[src/rtl/nios_system_nios2_gen2_0_oci_dct_pkg.sv]
// Shared constants and types for the OCI trace-atom packer.
// DCT_ATOM_W : bits per trace atom
// DCT_SLOTS  : atoms per packed word
// DCT_BUF_W  : packed word width
// DCT_CNT_W  : width of the atom-count field
// state_t    : packer FSM states
package nios_system_nios2_gen2_0_oci_dct_pkg;
  localparam int DCT_ATOM_W = 2;
  localparam int DCT_SLOTS  = 15;
  localparam int DCT_BUF_W  = DCT_ATOM_W * DCT_SLOTS;
  localparam int DCT_CNT_W  = 4;

  typedef enum logic [1:0] {
    FILL   = 2'd0,
    ENDING = 2'd1,
    DONE   = 2'd2
  } state_t;
endpackage

[src/rtl/nios_system_nios2_gen2_0_oci_dct_outreg.sv]
// Valid/ready holding register for packed trace words.
// Ports:
//   clk, reset_n        : clock, synchronous active-low reset
//   load                : capture load_buffer/load_count and raise valid
//   load_buffer/count   : word to capture
//   take                : consumer accepts the held word
//   buffer/count/valid  : held word and its valid flag
//   free                : register can accept a load this cycle
module nios_system_nios2_gen2_0_oci_dct_outreg
  import nios_system_nios2_gen2_0_oci_dct_pkg::*;
(
  input  logic                 clk,
  input  logic                 reset_n,
  input  logic                 load,
  input  logic [DCT_BUF_W-1:0] load_buffer,
  input  logic [DCT_CNT_W-1:0] load_count,
  input  logic                 take,
  output logic [DCT_BUF_W-1:0] buffer,
  output logic [DCT_CNT_W-1:0] count,
  output logic                 valid,
  output logic                 free
);
  // Free when empty or when the held word leaves on this edge.
  assign free = !valid || take;

  always_ff @(posedge clk) begin
    if (!reset_n) begin
      buffer <= '0;
      count  <= '0;
      valid  <= 1'b0;
    end else if (load) begin
      // A load on the handshake edge keeps valid high: back-to-back words.
      buffer <= load_buffer;
      count  <= load_count;
      valid  <= 1'b1;
    end else if (take) begin
      valid  <= 1'b0;
    end
  end
endmodule

[src/rtl/nios_system_nios2_gen2_0_oci_dct_packer.sv]
// Packs 2-bit trace atoms into 30-bit words (up to 15 atoms, first atom in
// the highest occupied slot) and hands them out over a valid/ready port.
// test_ending flushes any partial word and then parks the block in DONE.
// Optional macro OCI_DCT_TIMEOUT_EN: flush a partial word after
// TIMEOUT_CYCLES idle cycles.
// Ports:
//   clk, reset_n                 : clock, synchronous active-low reset
//   atom_valid/atom_data/ready   : atom input handshake
//   dct_buffer/count/valid/ready : packed word output handshake
//   test_ending                  : end-of-trace request (latched)
//   test_has_ended               : all atoms delivered (sticky)
module nios_system_nios2_gen2_0_oci_dct_packer
  import nios_system_nios2_gen2_0_oci_dct_pkg::*;
#(
  parameter int unsigned TIMEOUT_CYCLES = 32
) (
  input  logic                  clk,
  input  logic                  reset_n,
  input  logic                  atom_valid,
  input  logic [DCT_ATOM_W-1:0] atom_data,
  output logic                  atom_ready,
  output logic [DCT_BUF_W-1:0]  dct_buffer,
  output logic [DCT_CNT_W-1:0]  dct_count,
  output logic                  dct_valid,
  input  logic                  dct_ready,
  input  logic                  test_ending,
  output logic                  test_has_ended
);
  localparam logic [DCT_CNT_W-1:0] FULL_CNT = DCT_CNT_W'(DCT_SLOTS);

  logic [DCT_BUF_W-1:0] acc;
  logic [DCT_CNT_W-1:0] acc_count;
  state_t               state, state_nxt;
  logic                 free, full, xfer, accept, timeout;

  assign full   = (acc_count == FULL_CNT);
  assign xfer   = free && (full || (state == ENDING && acc_count != '0) || timeout);
  assign accept = atom_valid && atom_ready;

`ifdef OCI_DCT_TIMEOUT_EN
  localparam int TO_W = $clog2(TIMEOUT_CYCLES) + 1;
  localparam logic [TO_W-1:0] TO_LAST = TO_W'(TIMEOUT_CYCLES - 1);
  logic [TO_W-1:0] idle_cnt;

  // Counts idle cycles while a partial word sits in the accumulator; holds
  // at the limit until the output register frees up.
  always_ff @(posedge clk) begin
    if (!reset_n)                       idle_cnt <= '0;
    else if (accept || xfer)            idle_cnt <= '0;
    else if (acc_count != '0 && idle_cnt != TO_LAST) idle_cnt <= idle_cnt + 1'b1;
  end

  assign timeout = (acc_count != '0) && (idle_cnt == TO_LAST);
`else
  // Feature compiled out; the parameter stays referenced so both builds
  // share one interface.
  assign timeout = 1'b0 & (TIMEOUT_CYCLES == 0);
`endif

  // Accumulator: shift left, newest atom in the low slot.
  always_ff @(posedge clk) begin
    if (!reset_n) begin
      acc       <= '0;
      acc_count <= '0;
    end else if (xfer) begin
      acc       <= '0;
      acc_count <= '0;
    end else if (accept) begin
      acc       <= {acc[DCT_BUF_W-DCT_ATOM_W-1:0], atom_data};
      acc_count <= acc_count + 1'b1;
    end
  end

  // FSM state register
  always_ff @(posedge clk) begin
    if (!reset_n) state <= FILL;
    else          state <= state_nxt;
  end

  // FSM next state
  always_comb begin
    state_nxt = state;
    unique case (state)
      FILL: if (test_ending) begin
        // Nothing captured and nothing pending: finish straight away.
        if (acc_count == '0 && !accept && free) state_nxt = DONE;
        else                                    state_nxt = ENDING;
      end
      ENDING: if (acc_count == '0 && free) state_nxt = DONE;
      DONE:   state_nxt = DONE;
      default: state_nxt = FILL;
    endcase
  end

  // FSM outputs; a transfer cycle never takes an atom.
  always_comb begin
    atom_ready     = (state == FILL) && !full && !xfer;
    test_has_ended = (state == DONE);
  end

  nios_system_nios2_gen2_0_oci_dct_outreg u_outreg (
    .clk         (clk),
    .reset_n     (reset_n),
    .load        (xfer),
    .load_buffer (acc),
    .load_count  (acc_count),
    .take        (dct_ready),
    .buffer      (dct_buffer),
    .count       (dct_count),
    .valid       (dct_valid),
    .free        (free)
  );
endmodule

[config.mk]
export PLATFORM = asap7
export DESIGN_NAME = nios_system_nios2_gen2_0_oci_dct_packer
export DESIGN_NICKNAME = d
export VERILOG_FILES = /design/src/rtl/nios_system_nios2_gen2_0_oci_dct_pkg.sv /design/src/rtl/nios_system_nios2_gen2_0_oci_dct_outreg.sv /design/src/rtl/nios_system_nios2_gen2_0_oci_dct_packer.sv
export SDC_FILE = /design/constraint.sdc
export NUM_CORES = 1
export LEC_CHECK = 0
export BUFFER_PORTS_ARGS = -buffer_cell BUFx2_ASAP7_75t_R
export CAP_MARGIN = 0
export CORE_ASPECT_RATIO = 1.1
export CORE_UTILIZATION = 52
export CORNER = TC
export CTS_CLUSTER_DIAMETER = 15
export DETAILED_ROUTE_END_ITERATION = 10
export GPL_TIMING_DRIVEN = 0
export PLACE_DENSITY = 0.71
export REMOVE_ABC_BUFFERS = 1
export SLEW_MARGIN = 20
export SYNTH_ARGS = -nofsm -noshare
export SYNTH_HDL_FRONTEND = slang
export SYNTH_HIERARCHICAL = 1
export SYNTH_MINIMUM_KEEP_SIZE = 0
export SYNTH_SLANG_ARGS = --single-unit
[constraint.sdc]
# times in ps, capacitances in fF
create_clock -name clk -period 430 [get_ports clk]
set_clock_uncertainty 5 [all_clocks]
set_input_delay 21.5 -clock clk [delete_from_list [all_inputs] [get_ports clk]]
set_output_delay 21.5 -clock clk [all_outputs]
set_load 1 [all_outputs]
* Word level (Yosys, flattened, before mapping)
Cells that the tools add are included.
Cells by class: reductions and logical operators 20, mux-type cells 6, equality and inequality tests 5, $add $sub $neg 1, bitwise logic cells 1
Operators with widths (count):
- logical AND 1 bit | 8
- two-way mux 2 bit | 3
- case mux 2 bit (3 select lines) | 1
- adder 4 x 1 -> 4 bit (second input constant) | 1
- equality test 4 bit (second input constant) | 1
- logical NOT 1 bit | 4
- logical NOT 4 bit | 1
- nonzero test 4 bit | 1
- equality test 2 x 1 -> 1 bit (second input constant) | 1
- equality test 2 bit (second input constant) | 1
- logical NOT 2 bit | 1
- logical OR 1 bit | 2
- two-way mux 1 bit | 2
- inequality test 2 x 1 -> 1 bit (second input constant) | 1
- inequality test 2 bit (second input constant) | 1
- AND reduction 2 bit | 1
- nonzero test 2 bit | 1
- OR reduction 2 bit | 1
- inverter 1 bit | 1
Word-level totals: register bits after elaboration 71, input bits 7, output and inout port bits 37, logic and storage cells 39

* Depth between registers and ports, before layout
Gate-level depths: netlist of the first run.
depth in word-level cells 13, mapped depth 10, gate-level depth less buffers 7

* Hierarchy
Netlist of the first run, hierarchy kept.
Modules (own cells, without submodules):
- nios_system_nios2_gen2_0_oci_dct_outreg | sequential area each 10.206 µm², times used 1, cells an instance 187, area an instance 22.643 µm²
- nios_system_nios2_gen2_0_oci_dct_packer | sequential area each 10.498 µm², times used 1, cells an instance 170, area an instance 22.147 µm²

* Worst setup path after synthesis of the first run
Ideal clock, no wire load.
path type register to register, start register acc_count[1], end register u_outreg.buffer[26], cell stages (with the launch flop) 8, library setup time 17.7 ps, period minus slack after synthesis 268.8 ps, data arrival time 246.1 ps, required time 407.3 ps, slack 161.2 ps, buffers on the path 2, cell sequence DFFHQNx1 -> OR4x2 -> OA21x2 -> NOR2x1 -> BUFx6f -> BUFx3 -> AND2x2 -> OA21x2
On the way: longest elaborated chain between the ends 4, elaborated cells between the ends (all ways) 5, those cells by class eq/ne (1); reduce/logical (4)
RTL lines:
- start, declared | line nios_system_nios2_gen2_0_oci_dct_packer.sv:32 | logic [DCT_CNT_W-1:0] acc_count;
- start signal, assigned | line nios_system_nios2_gen2_0_oci_dct_packer.sv:70 | acc_count <= acc_count + 1'b1;
- nonzero test 4 bit | line nios_system_nios2_gen2_0_oci_dct_packer.sv:37 | assign xfer = free && (full || (state == ENDING && acc_count != '0) || timeout);
- logical AND 1 bit | line nios_system_nios2_gen2_0_oci_dct_packer.sv:37
- logical OR 1 bit * | line nios_system_nios2_gen2_0_oci_dct_packer.sv:37
- logical AND 1 bit * | line nios_system_nios2_gen2_0_oci_dct_packer.sv:37
- via xfer | line nios_system_nios2_gen2_0_oci_dct_packer.sv:34 | logic free, full, xfer, accept, timeout;
- end signal, assigned | line nios_system_nios2_gen2_0_oci_dct_outreg.sv:33 | buffer <= load_buffer;
- end, declared | line nios_system_nios2_gen2_0_oci_dct_outreg.sv:18 | output logic [DCT_BUF_W-1:0] buffer,
The timed path passes the listed nets; every way through them passes the cells marked *. A chain may end at the register's enable or synchronous reset.

* Worst setup path in the final report of the first run
start register state[0], end register acc[12]
On the way: longest elaborated chain between the ends 7, elaborated cells between the ends (all ways) 10, those cells by class eq/ne (1); reduce/logical (9)
RTL lines:
- start, declared | line nios_system_nios2_gen2_0_oci_dct_packer.sv:33 | state_t state, state_nxt;
- start signal, assigned | line nios_system_nios2_gen2_0_oci_dct_packer.sv:77 | else state <= state_nxt;
- equality test 2 x 1 -> 1 bit | line nios_system_nios2_gen2_0_oci_dct_packer.sv:37
- logical AND 1 bit | line nios_system_nios2_gen2_0_oci_dct_packer.sv:37
- logical OR 1 bit | line nios_system_nios2_gen2_0_oci_dct_packer.sv:37
- logical AND 1 bit | line nios_system_nios2_gen2_0_oci_dct_packer.sv:37
- logical NOT 1 bit | line nios_system_nios2_gen2_0_oci_dct_packer.sv:97 | atom_ready = (state == FILL) && !full && !xfer;
- logical AND 1 bit | line nios_system_nios2_gen2_0_oci_dct_packer.sv:97
- logical AND 1 bit | line nios_system_nios2_gen2_0_oci_dct_packer.sv:38 | assign accept = atom_valid && atom_ready;
- end signal, assigned | line nios_system_nios2_gen2_0_oci_dct_packer.sv:69 | acc <= {acc[DCT_BUF_W-DCT_ATOM_W-1:0], atom_data};
- end, declared | line nios_system_nios2_gen2_0_oci_dct_packer.sv:31 | logic [DCT_BUF_W-1:0] acc;
Parallel ways exist; a longest one is shown, timed or not.

==> flow_summary.json, run 1 <==
{
  "status": "completed",
  "num-nets-final": 409,
  "die_y_um": 11.73,
  "critPathSlowestCell": "AND2x2",
  "gp_congestion": 0.5125,
  "cts_buffer_depth": 2,
  "setup_tns_ps": 0,
  "final_antenna_net_count": 0,
  "cap_violations": 0,
  "seqPwrFrac_pct": 50.9,
  "synth_area_um2": 44.79,
  "synth-async-reset-ratio_pct": 0,
  "wl_m4_um": 38,
  "wl_m3_um": 285,
  "hold_viol_final": 0,
  "peakVddDrop_mv": 2.448,
  "end_kind": "flip-flop",
  "cts_resized": 0,
  "synth-simple-area-share_pct": 22.27,
  "vias": 2721,
  "rsz0062_at_grt": "false",
  "place_inst": 454,
  "critPathMaxStageDelay_ps": 119,
  "grt_pass1_wl_mm": 1.091,
  "drt-total-wl_um": 636,
  "yosysMostFrequentCell": "INVx1",
  "cts_tree": "done",
  "period_minus_slack_ps": 354.2,
  "cp_max_fo": 55,
  "drtIter0Drc": 58,
  "crit_family": "simple AND/OR/NAND/NOR gates",
  "insertion_delay_ps": 64,
  "io_pins": 44,
  "max_freq_ghz": 2.823,
  "switching_share_pct": 27.34,
  "die_w_um": 10.85,
  "wire_per_inst_um": 1.333,
  "cts.sinks": 71,
  "path_class": "flip-flop to flip-flop",
  "final_area_um2": 50.72,
  "hp-class": "primary input to flip-flop",
  "synth.area.top_cells": "DFFHQNx1, OA21x2, OA211x2",
  "p_sw_uw": 125.6,
  "cp_num_cells": 3,
  "ys_seq_area_share_pct": 46.22,
  "cts.reportedPaths.clkPinSlew_ps": 34,
  "initial_core_util_pct": 53.85,
  "h-tree-depth": 3,
  "rows": 35,
  "dpl_cell_area_um2": 48.33,
  "p_int_uw": 333.8,
  "drive_gt1_share_pct": 45.21,
  "fin_cells": 477,
  "grt-ovfl-total": 0,
  "synth_top_area_cell": "DFFHQNx1",
  "grt_max_degree": 56,
  "cp.buffers_inverters": 0,
  "synth_xor_area_share_pct": 0,
  "cts_setup_buffers": 0,
  "pre_cts_slack_ps": 89.61,
  "wl_m2_um": 283,
  "worst_slack_ps": 75.80,
  "area_delta_synth_final_pct": 13.25,
  "die_area_um2": 127.3,
  "yosys_register_bits": 71,
  "io_buffers": 43,
  "dp_hpwl_um": 419.5,
  "hold_depth": 4,
  "yosys.area.top_type_share_pct": 46.22,
  "post-route-period-util_pct": 82.37,
  "setup.worst_path.start_class": "flip-flop",
  "clockRootBuffer": "BUFx2",
  "ys.flop_type": "DFFHQNx1",
  "power_density_nw_per_um2": 9057,
  "p_leak_uw": 0.05088,
  "core-area_um2": 83.18,
  "drcViolationCount": 0,
  "tightestPinTransition_ps": 243.9,
  "antenna_cells": 0,
  "cts_buffers": 9,
  "setup_viol": 0,
  "relSlewSlack_pct": 23.79,
  "cp_data_arrival_time_ps": 397,
  "grt_use_total_pct": 6.431,
  "synth_fa_ha_area_share_pct": 0,
  "synth.distinct_cells": 17,
  "ys_top_cells_by_count": "INVx1, DFFHQNx1, OA21x2",
  "finalMaxSlewViolations": 0,
  "drtPass1Iterations": 2,
  "final_util_pct": 60.98,
  "r2r_cells": 3,
  "synth_comb_area_leader": "simple AND/OR/NAND/NOR gates",
  "p_clk_share_pct": 31.2,
  "yosysWarnings": 33,
  "syn_inst": 357,
  "vias_per_cell": 5.704,
  "critical_path_required_ps": 473,
  "synth-compound-area-share_pct": 18.88,
  "avgSynthCellArea_um2": 0.1255,
  "path_cells": "AND3x1 -> AND2x2 -> OA211x2",
  "combPwrFrac_pct": 17.8,
  "grt_pass1_vias": 2615
}
## area by class of cell
type                            count  area (um2)
Sequential cell                    71       20.70
Multi-Input combinational cell    192       18.43
Tap cell                           70       2.041
Timing Repair Buffer               56       4.520
Fill cell                         508       32.46
Clock inverter                      2      0.1895
Clock buffer                       14       1.691
Inverter                           72       3.149
## cell usage in the layout, fill, tap and decap left out
cell type	synthesis	routed
BUFx24	0	1
OA21x2	40	40
AND3x1	6	6
INVx1	72	72
DFFHQNx1	71	71
INVx6	0	1
AND4x2	1	1
AND2x2	36	36
AO21x1	6	6
INVx3	0	1
BUFx6f	9	6
AOI21x1	1	1
NAND2x1	30	30
BUFx2	8	60
OR2x2	1	1
NOR2x1	37	37
BUFx4f	0	1
OR4x2	2	2
BUFx10	0	2
OA211x2	32	32
## repair_timing
action	in CTS	in global routing
endpoints found under the setup margin	0	0
hold buffers	7	0
hold endpoints to repair	4	0
## per-layer routing
metal	vias to the layer above	part of all wire [%]	global-route usage, %
M4	33	6.0	1.925
M2	1391	44	14.33
M5	0	4.4	3.060
M1	1193	-	-
M3	104	45	12.26
M7	-	0	0
M6	0	0	0
## logic make-up (layout without fill, tap and decap cells)
family / after synthesis / count (layout)
simple gates: 113 / 113
flops: 71 / 71
buf+inv: 94 / 144
compound gates: 79 / 79
## worst paths after layout
path	start	to	slack (ps)
worst max-delay path	state[0]	acc[12]	76
worst min-delay path	test_ending	state[0]	6
worst max register to register	state[0]	acc[12]	76
worst min register to register	u_outreg/buffer[10]	u_outreg/buffer[10]	66
## sequential cells by signal, indices dropped and copies added, names as in the netlist
signal,cells
acc_count,4
u_outreg/valid,1
u_outreg/buffer,30
u_outreg/count,4
state,2
acc,30
## worst min-delay path, delay by kind of cell
| kind | cells | cell delay, ps |
|---|---|---|
| AOI/OAI and AO/OA | 2 | 40 |
| buffers and inverters | 2 | 32 |
## through the flow
stage / hold WS [ps] / power [uW]
6_report: 5.941 / 459.4
5_1_grt: 1.515 / 472.2
3_5_place_dp: 52.53 / 323.9
3_3_place_gp: 52.34 / 319.8
4_1_cts: 3.565 / 461.2
2_1_floorplan: 19.59 / 306.5
## power groups by stage
stage | Clock, uW | Sequential [uW] | Combinational (uW)
final | 144 | 234 | 82.0
after detailed placement | 0 | 243 | 80.9
after global placement | 0 | 243 | 76.9
after floorplan | 0 | 242 | 64.6
after CTS | 145 | 234 | 82.6
after global routing | 150 | 235 | 86.8
Power figures use the tool's default switching activity.
==> run 2, diff against run 1 <==
==> constraint.sdc (replaced) <==
# times in ps, capacitances in fF
create_clock -name clk -period 370 [get_ports clk]
set_clock_uncertainty 5 [all_clocks]
set_input_delay 18.5 -clock clk [delete_from_list [all_inputs] [get_ports clk]]
set_output_delay 18.5 -clock clk [all_outputs]
set_load 1 [all_outputs]
==> run 2 against run 1 <==
Net effect: combinational power grew 16%; register-to-register slack lost 59 ps; non-clock buffer count grew 1; highest routed layer unchanged; flip-flop and latch count is the same; setup slack lost 59 ps; die area is the same; core utilization grew 0.088 points; clock power grew 16%; global-route usage is the same.
==> flow_summary.json, run 2 (synthesis results as in run 1) <==
{
  "setup_tns_ps": 0,
  "fin_hold_ws_ps": 7.187,
  "critPathSlowestCell": "AND2x2",
  "path_class": "flip-flop to flip-flop",
  "hp-class": "primary input to flip-flop",
  "final_cell_mix": "INVx1, DFFHQNx1, BUFx2",
  "grt_use_total_pct": 6.431,
  "io_buffers": 43,
  "cts_setup_buffers": 0,
  "io_pins": 44,
  "antenna_cells": 0,
  "cp_max_fo": 55,
  "layout_commonest_cell": "INVx1",
  "relSlewSlack_pct": 24.31,
  "period_minus_slack_ps": 353.4,
  "die_y_um": 11.73,
  "crit_family": "simple AND/OR/NAND/NOR gates",
  "setup_viol": 0,
  "core-area_um2": 83.18,
  "drive_gt1_share_pct": 45.34,
  "cts.sinks": 71,
  "end_kind": "flip-flop",
  "grt_max_degree": 56,
  "cp.buffers_inverters": 0,
  "cp_data_arrival_time_ps": 396,
  "reg_top3": "acc x30, u_outreg/buffer x30",
  "gp_congestion": 0.5125,
  "critPathMaxStageDelay_ps": 119,
  "wire_per_inst_um": 1.331,
  "die_w_um": 10.85,
  "hold_viol_final": 0,
  "rows": 35,
  "die_area_um2": 127.3,
  "peakVddDrop_mv": 2.844,
  "dp_hpwl_um": 419.5,
  "max_freq_ghz": 2.830,
  "drt-total-wl_um": 636,
  "drcViolationCount": 0,
  "drtPass1Iterations": 2,
  "cts_buffer_depth": 2,
  "drtIter0Drc": 45,
  "clockRootBuffer": "BUFx2",
  "initial_core_util_pct": 53.85,
  "h-tree-depth": 3,
  "rsz0062_at_grt": "false",
  "setup.worst_path.start_class": "flip-flop",
  "tightestPinTransition_ps": 242.2,
  "cap_violations": 0,
  "fillers": 507,
  "grt_pass1_wl_mm": 1.091,
  "final_antenna_net_count": 0,
  "grt-ovfl-total": 0,
  "grt_pass1_vias": 2615,
  "num-nets-final": 410,
  "post-route-period-util_pct": 95.51,
  "cts_buffers": 9,
  "cts_tree": "done",
  "status": "completed",
  "power_density_nw_per_um2": 10510,
  "vias": 2736,
  "finalMaxSlewViolations": 0,
  "p_leak_uw": 0.05095,
  "path_cells": "AND3x1 -> AND2x2 -> OA211x2",
  "vias_per_cell": 5.724,
  "insertion_delay_ps": 64,
  "critical_path_required_ps": 413,
  "area_delta_synth_final_pct": 13.41,
  "cts.reportedPaths.clkPinSlew_ps": 37
}
[run 2: cell count changes in the layout (fill, tap and decap cells not counted)]
cell / change
BUFx2: +1
[run 2: cell type report]
cell class | count | area (um2) | area share (%)
Multi-Input combinational cell | 192 | 18.43 | 36.28
Tap cell | 70 | 2.041 | 4.018
Clock buffer | 14 | 1.691 | 3.330
Timing Repair Buffer | 57 | 4.593 | 9.041
Inverter | 72 | 3.149 | 6.200
Clock inverter | 2 | 0.1895 | 0.3731
Sequential cell | 71 | 20.70 | 40.76
[run 2: final timing paths]
check	start	endpoint	slack, ps	cells after the start
worst max-delay path	state[0]	acc[12]	17	3
worst min-delay path	dct_ready	u_outreg/valid	7	5
worst max register to register	state[0]	acc[12]	17	3
worst min register to register	u_outreg/buffer[10]	u_outreg/buffer[10]	66	2
[run 2: metrics by stage]
stage / std cells / total power, uW / setup slack (ps) / utilization [%] / instance area [um2]
3_5_place_dp: 454 / 376.5 / 29.61 / 58.11 / 48.33
6_report: 478 / 533.9 / 16.60 / 61.07 / 50.80
4_1_cts: 477 / 535.9 / 24.74 / 60.98 / 50.72
2_1_floorplan: 335 / 356.2 / -84.18 / - / 42.28
3_3_place_gp: 448 / 371.6 / -141.5 / 57.06 / 47.46
5_1_grt: 478 / 548.9 / 10.61 / 61.07 / 50.80
[run 2: repair_timing]
action	4_1_cts	5_1_grt
endpoints found under the hold margin	4	1
gates resized for setup	0	0
hold buffers	7	1
[run 2: worst reg2reg max path, stage by stage, from the launching register on]
cell and delay [ps]:
DFFHQNx1 72, AND3x1 61, AND2x2 120, OA211x2 81
[run 2: power by group]
part           switching, uW  internal [uW]
combinational           49.4           46.1
sequential              13.9            258
clock                   82.7           84.1
[run 2: metal layers]
metal	global-route usage [%]	wire length, um	vias to the layer above
M2	14.33	280	1400
M6	0	0	0
M1	-	-	1195
M3	12.26	286	108
M7	0	0	-
M4	1.925	41	33
M5	3.060	28	0
==> run 3, diff against run 2 <==
--- a/config.mk
+++ b/config.mk
@@ -7,13 +7,15 @@
 export LEC_CHECK = 0
 export BUFFER_PORTS_ARGS = -buffer_cell BUFx2_ASAP7_75t_R
 export CAP_MARGIN = 0
+export CELL_PAD_IN_SITES_DETAIL_PLACEMENT = 1
+export CELL_PAD_IN_SITES_GLOBAL_PLACEMENT = 2
 export CORE_ASPECT_RATIO = 1.1
-export CORE_UTILIZATION = 52
+export CORE_UTILIZATION = 37
 export CORNER = TC
 export CTS_CLUSTER_DIAMETER = 15
 export DETAILED_ROUTE_END_ITERATION = 10
 export GPL_TIMING_DRIVEN = 0
-export PLACE_DENSITY = 0.71
+export PLACE_DENSITY = 0.77
 export REMOVE_ABC_BUFFERS = 1
 export SLEW_MARGIN = 20
 export SYNTH_ARGS = -nofsm -noshare
==> run 3 against run 2 <==
Net effect: clock power fell by 14%; first-iteration DRC count decreased by 8.9%; routed wire length up 10%; critical endpoint is now acc[18]; largest cell class unchanged; highest routed layer unchanged.
==> flow_summary.json, run 3 (synthesis results as in run 1) <==
{
  "layout_commonest_cell": "INVx1",
  "vias": 2723,
  "dp_hpwl_um": 462.8,
  "place_inst": 468,
  "worst_slack_ps": 23.17,
  "insertion_delay_ps": 62,
  "max_freq_ghz": 2.883,
  "wl_m4_um": 41,
  "rsz0062_at_grt": "false",
  "endpoint": "acc[18]",
  "die_area_um2": 169.1,
  "drive_gt1_share_pct": 45.05,
  "hold_viol_final": 0,
  "setup_viol": 0,
  "tightestPinTransition_ps": 237.4,
  "fillers": 813,
  "setup.worst_path.start_class": "flip-flop",
  "gp_congestion": 0.5090,
  "path_class": "flip-flop to flip-flop",
  "rows": 42,
  "final_cell_mix": "INVx1, DFFHQNx1, BUFx2",
  "end_kind": "flip-flop",
  "status": "completed",
  "cap_violations": 0,
  "io_pins": 44,
  "rrSetupSlack_ps": 23,
  "grt-ovfl-total": 0,
  "grt_max_degree": 56,
  "h-tree-depth": 3,
  "pre_cts_slack_ps": 4.035,
  "drt-total-wl_um": 701,
  "p_leak_uw": 0.05035,
  "total_power_uw": 511.7,
  "area_delta_synth_final_pct": 13.38,
  "num-nets-final": 409,
  "cp_data_arrival_time_ps": 397,
  "period_minus_slack_ps": 346.8,
  "cp_max_fo": 55,
  "io_buffers": 43,
  "drtIter0Drc": 41,
  "drcViolationCount": 0,
  "die_w_um": 12.49,
  "reg2reg_from": "state[0]",
  "drtPass1Iterations": 3,
  "post-route-period-util_pct": 93.74,
  "r2r-end": "acc[18]",
  "clockRootBuffer": "BUFx4",
  "final_antenna_net_count": 0,
  "reg_top3": "acc x30, u_outreg/buffer x30",
  "r2r_cells": 4,
  "core-area_um2": 118.2,
  "cts_buffer_depth": 2,
  "fin_cells": 488,
  "vias_per_cell": 5.580,
  "relSlewSlack_pct": 25.81,
  "cts_tree": "done",
  "grt_use_total_pct": 5.615,
  "grt_pass1_wl_mm": 1.224,
  "finalMaxSlewViolations": 0,
  "cts_setup_buffers": 0,
  "critical_path_required_ps": 420,
  "die_y_um": 13.54,
  "wire_per_inst_um": 1.436,
  "grt_pass1_vias": 2870,
  "cts.sinks": 71,
  "startpoint": "state[0]",
  "cts_buffers": 9,
  "fin_hold_ws_ps": 8.173,
  "cts.reportedPaths.clkPinSlew_ps": 22,
  "final_util_pct": 42.97,
  "peakVddDrop_mv": 3.132,
  "wl_m3_um": 314,
  "power_density_nw_per_um2": 10080,
  "initial_core_util_pct": 37.90,
  "wl_m2_um": 314,
  "antenna_cells": 0,
  "hp-class": "primary input to flip-flop"
}
run 3: cell count changes in the layout (fill, tap and decap cells not counted), sizes merged:
cell / before / now
INV: 74 / 72
BUF: 71 / 69
run 3: worst max-delay path: stages, from the launching register on:
cell	delay (ps)
DFFHQNx1	69
AND3x1	61
AND2x2	124
NAND2x1	23
OA211x2	45
run 3: repair_timing:
action	in CTS	in global routing
endpoints found under the setup margin	0	4
resized for setup	0	1
hold buffers	7	0
hold endpoints to repair	4	0
run 3: per-layer routing:
metal  GRT usage (%)  share of wire, %
M2             12.51                45
M3             10.43                45
M4             2.008               5.8
M5             2.733               4.3
M6                 0                 0
M7                 0                 0
run 3: how the worst min path moves through the flow:
stage	start	endpoint	slack, ps	cells after the start
final	test_ending	state[0]	8	4
after global routing	test_ending	state[0]	4	4
after CTS	test_ending	state[0]	6	4
after detailed placement	dct_ready	u_outreg/valid	50	3
after global placement	dct_ready	u_outreg/valid	50	3
after floorplan	reset_n	u_outreg/buffer[0]	17	1
run 3: power breakdown:
part | leakage [uW] | internal (uW) | switching, uW
combinational | 0.0328 | 46.0 | 50.0
clock | 0.00179 | 69.8 | 73.0
sequential | 0.0157 | 259 | 13.9
run 3: cell type report:
class | instances | area (um2) | share of cell area, %
Clock buffer | 13 | 1.473 | 2.900
Multi-Input combinational cell | 192 | 18.49 | 36.41
Tap cell | 84 | 2.449 | 4.823
Sequential cell | 71 | 20.70 | 40.77
Timing Repair Buffer | 56 | 4.520 | 8.900
Inverter | 72 | 3.149 | 6.202
run 3: per-stage QoR:
stage                     instance area, um2  TNS [ps]
after floorplan                        42.28     -2655
after global placement                 47.87     -5246
after detailed placement               48.74         0
after CTS                              50.72         0
after global routing                   50.78         0
final                                  50.78         0
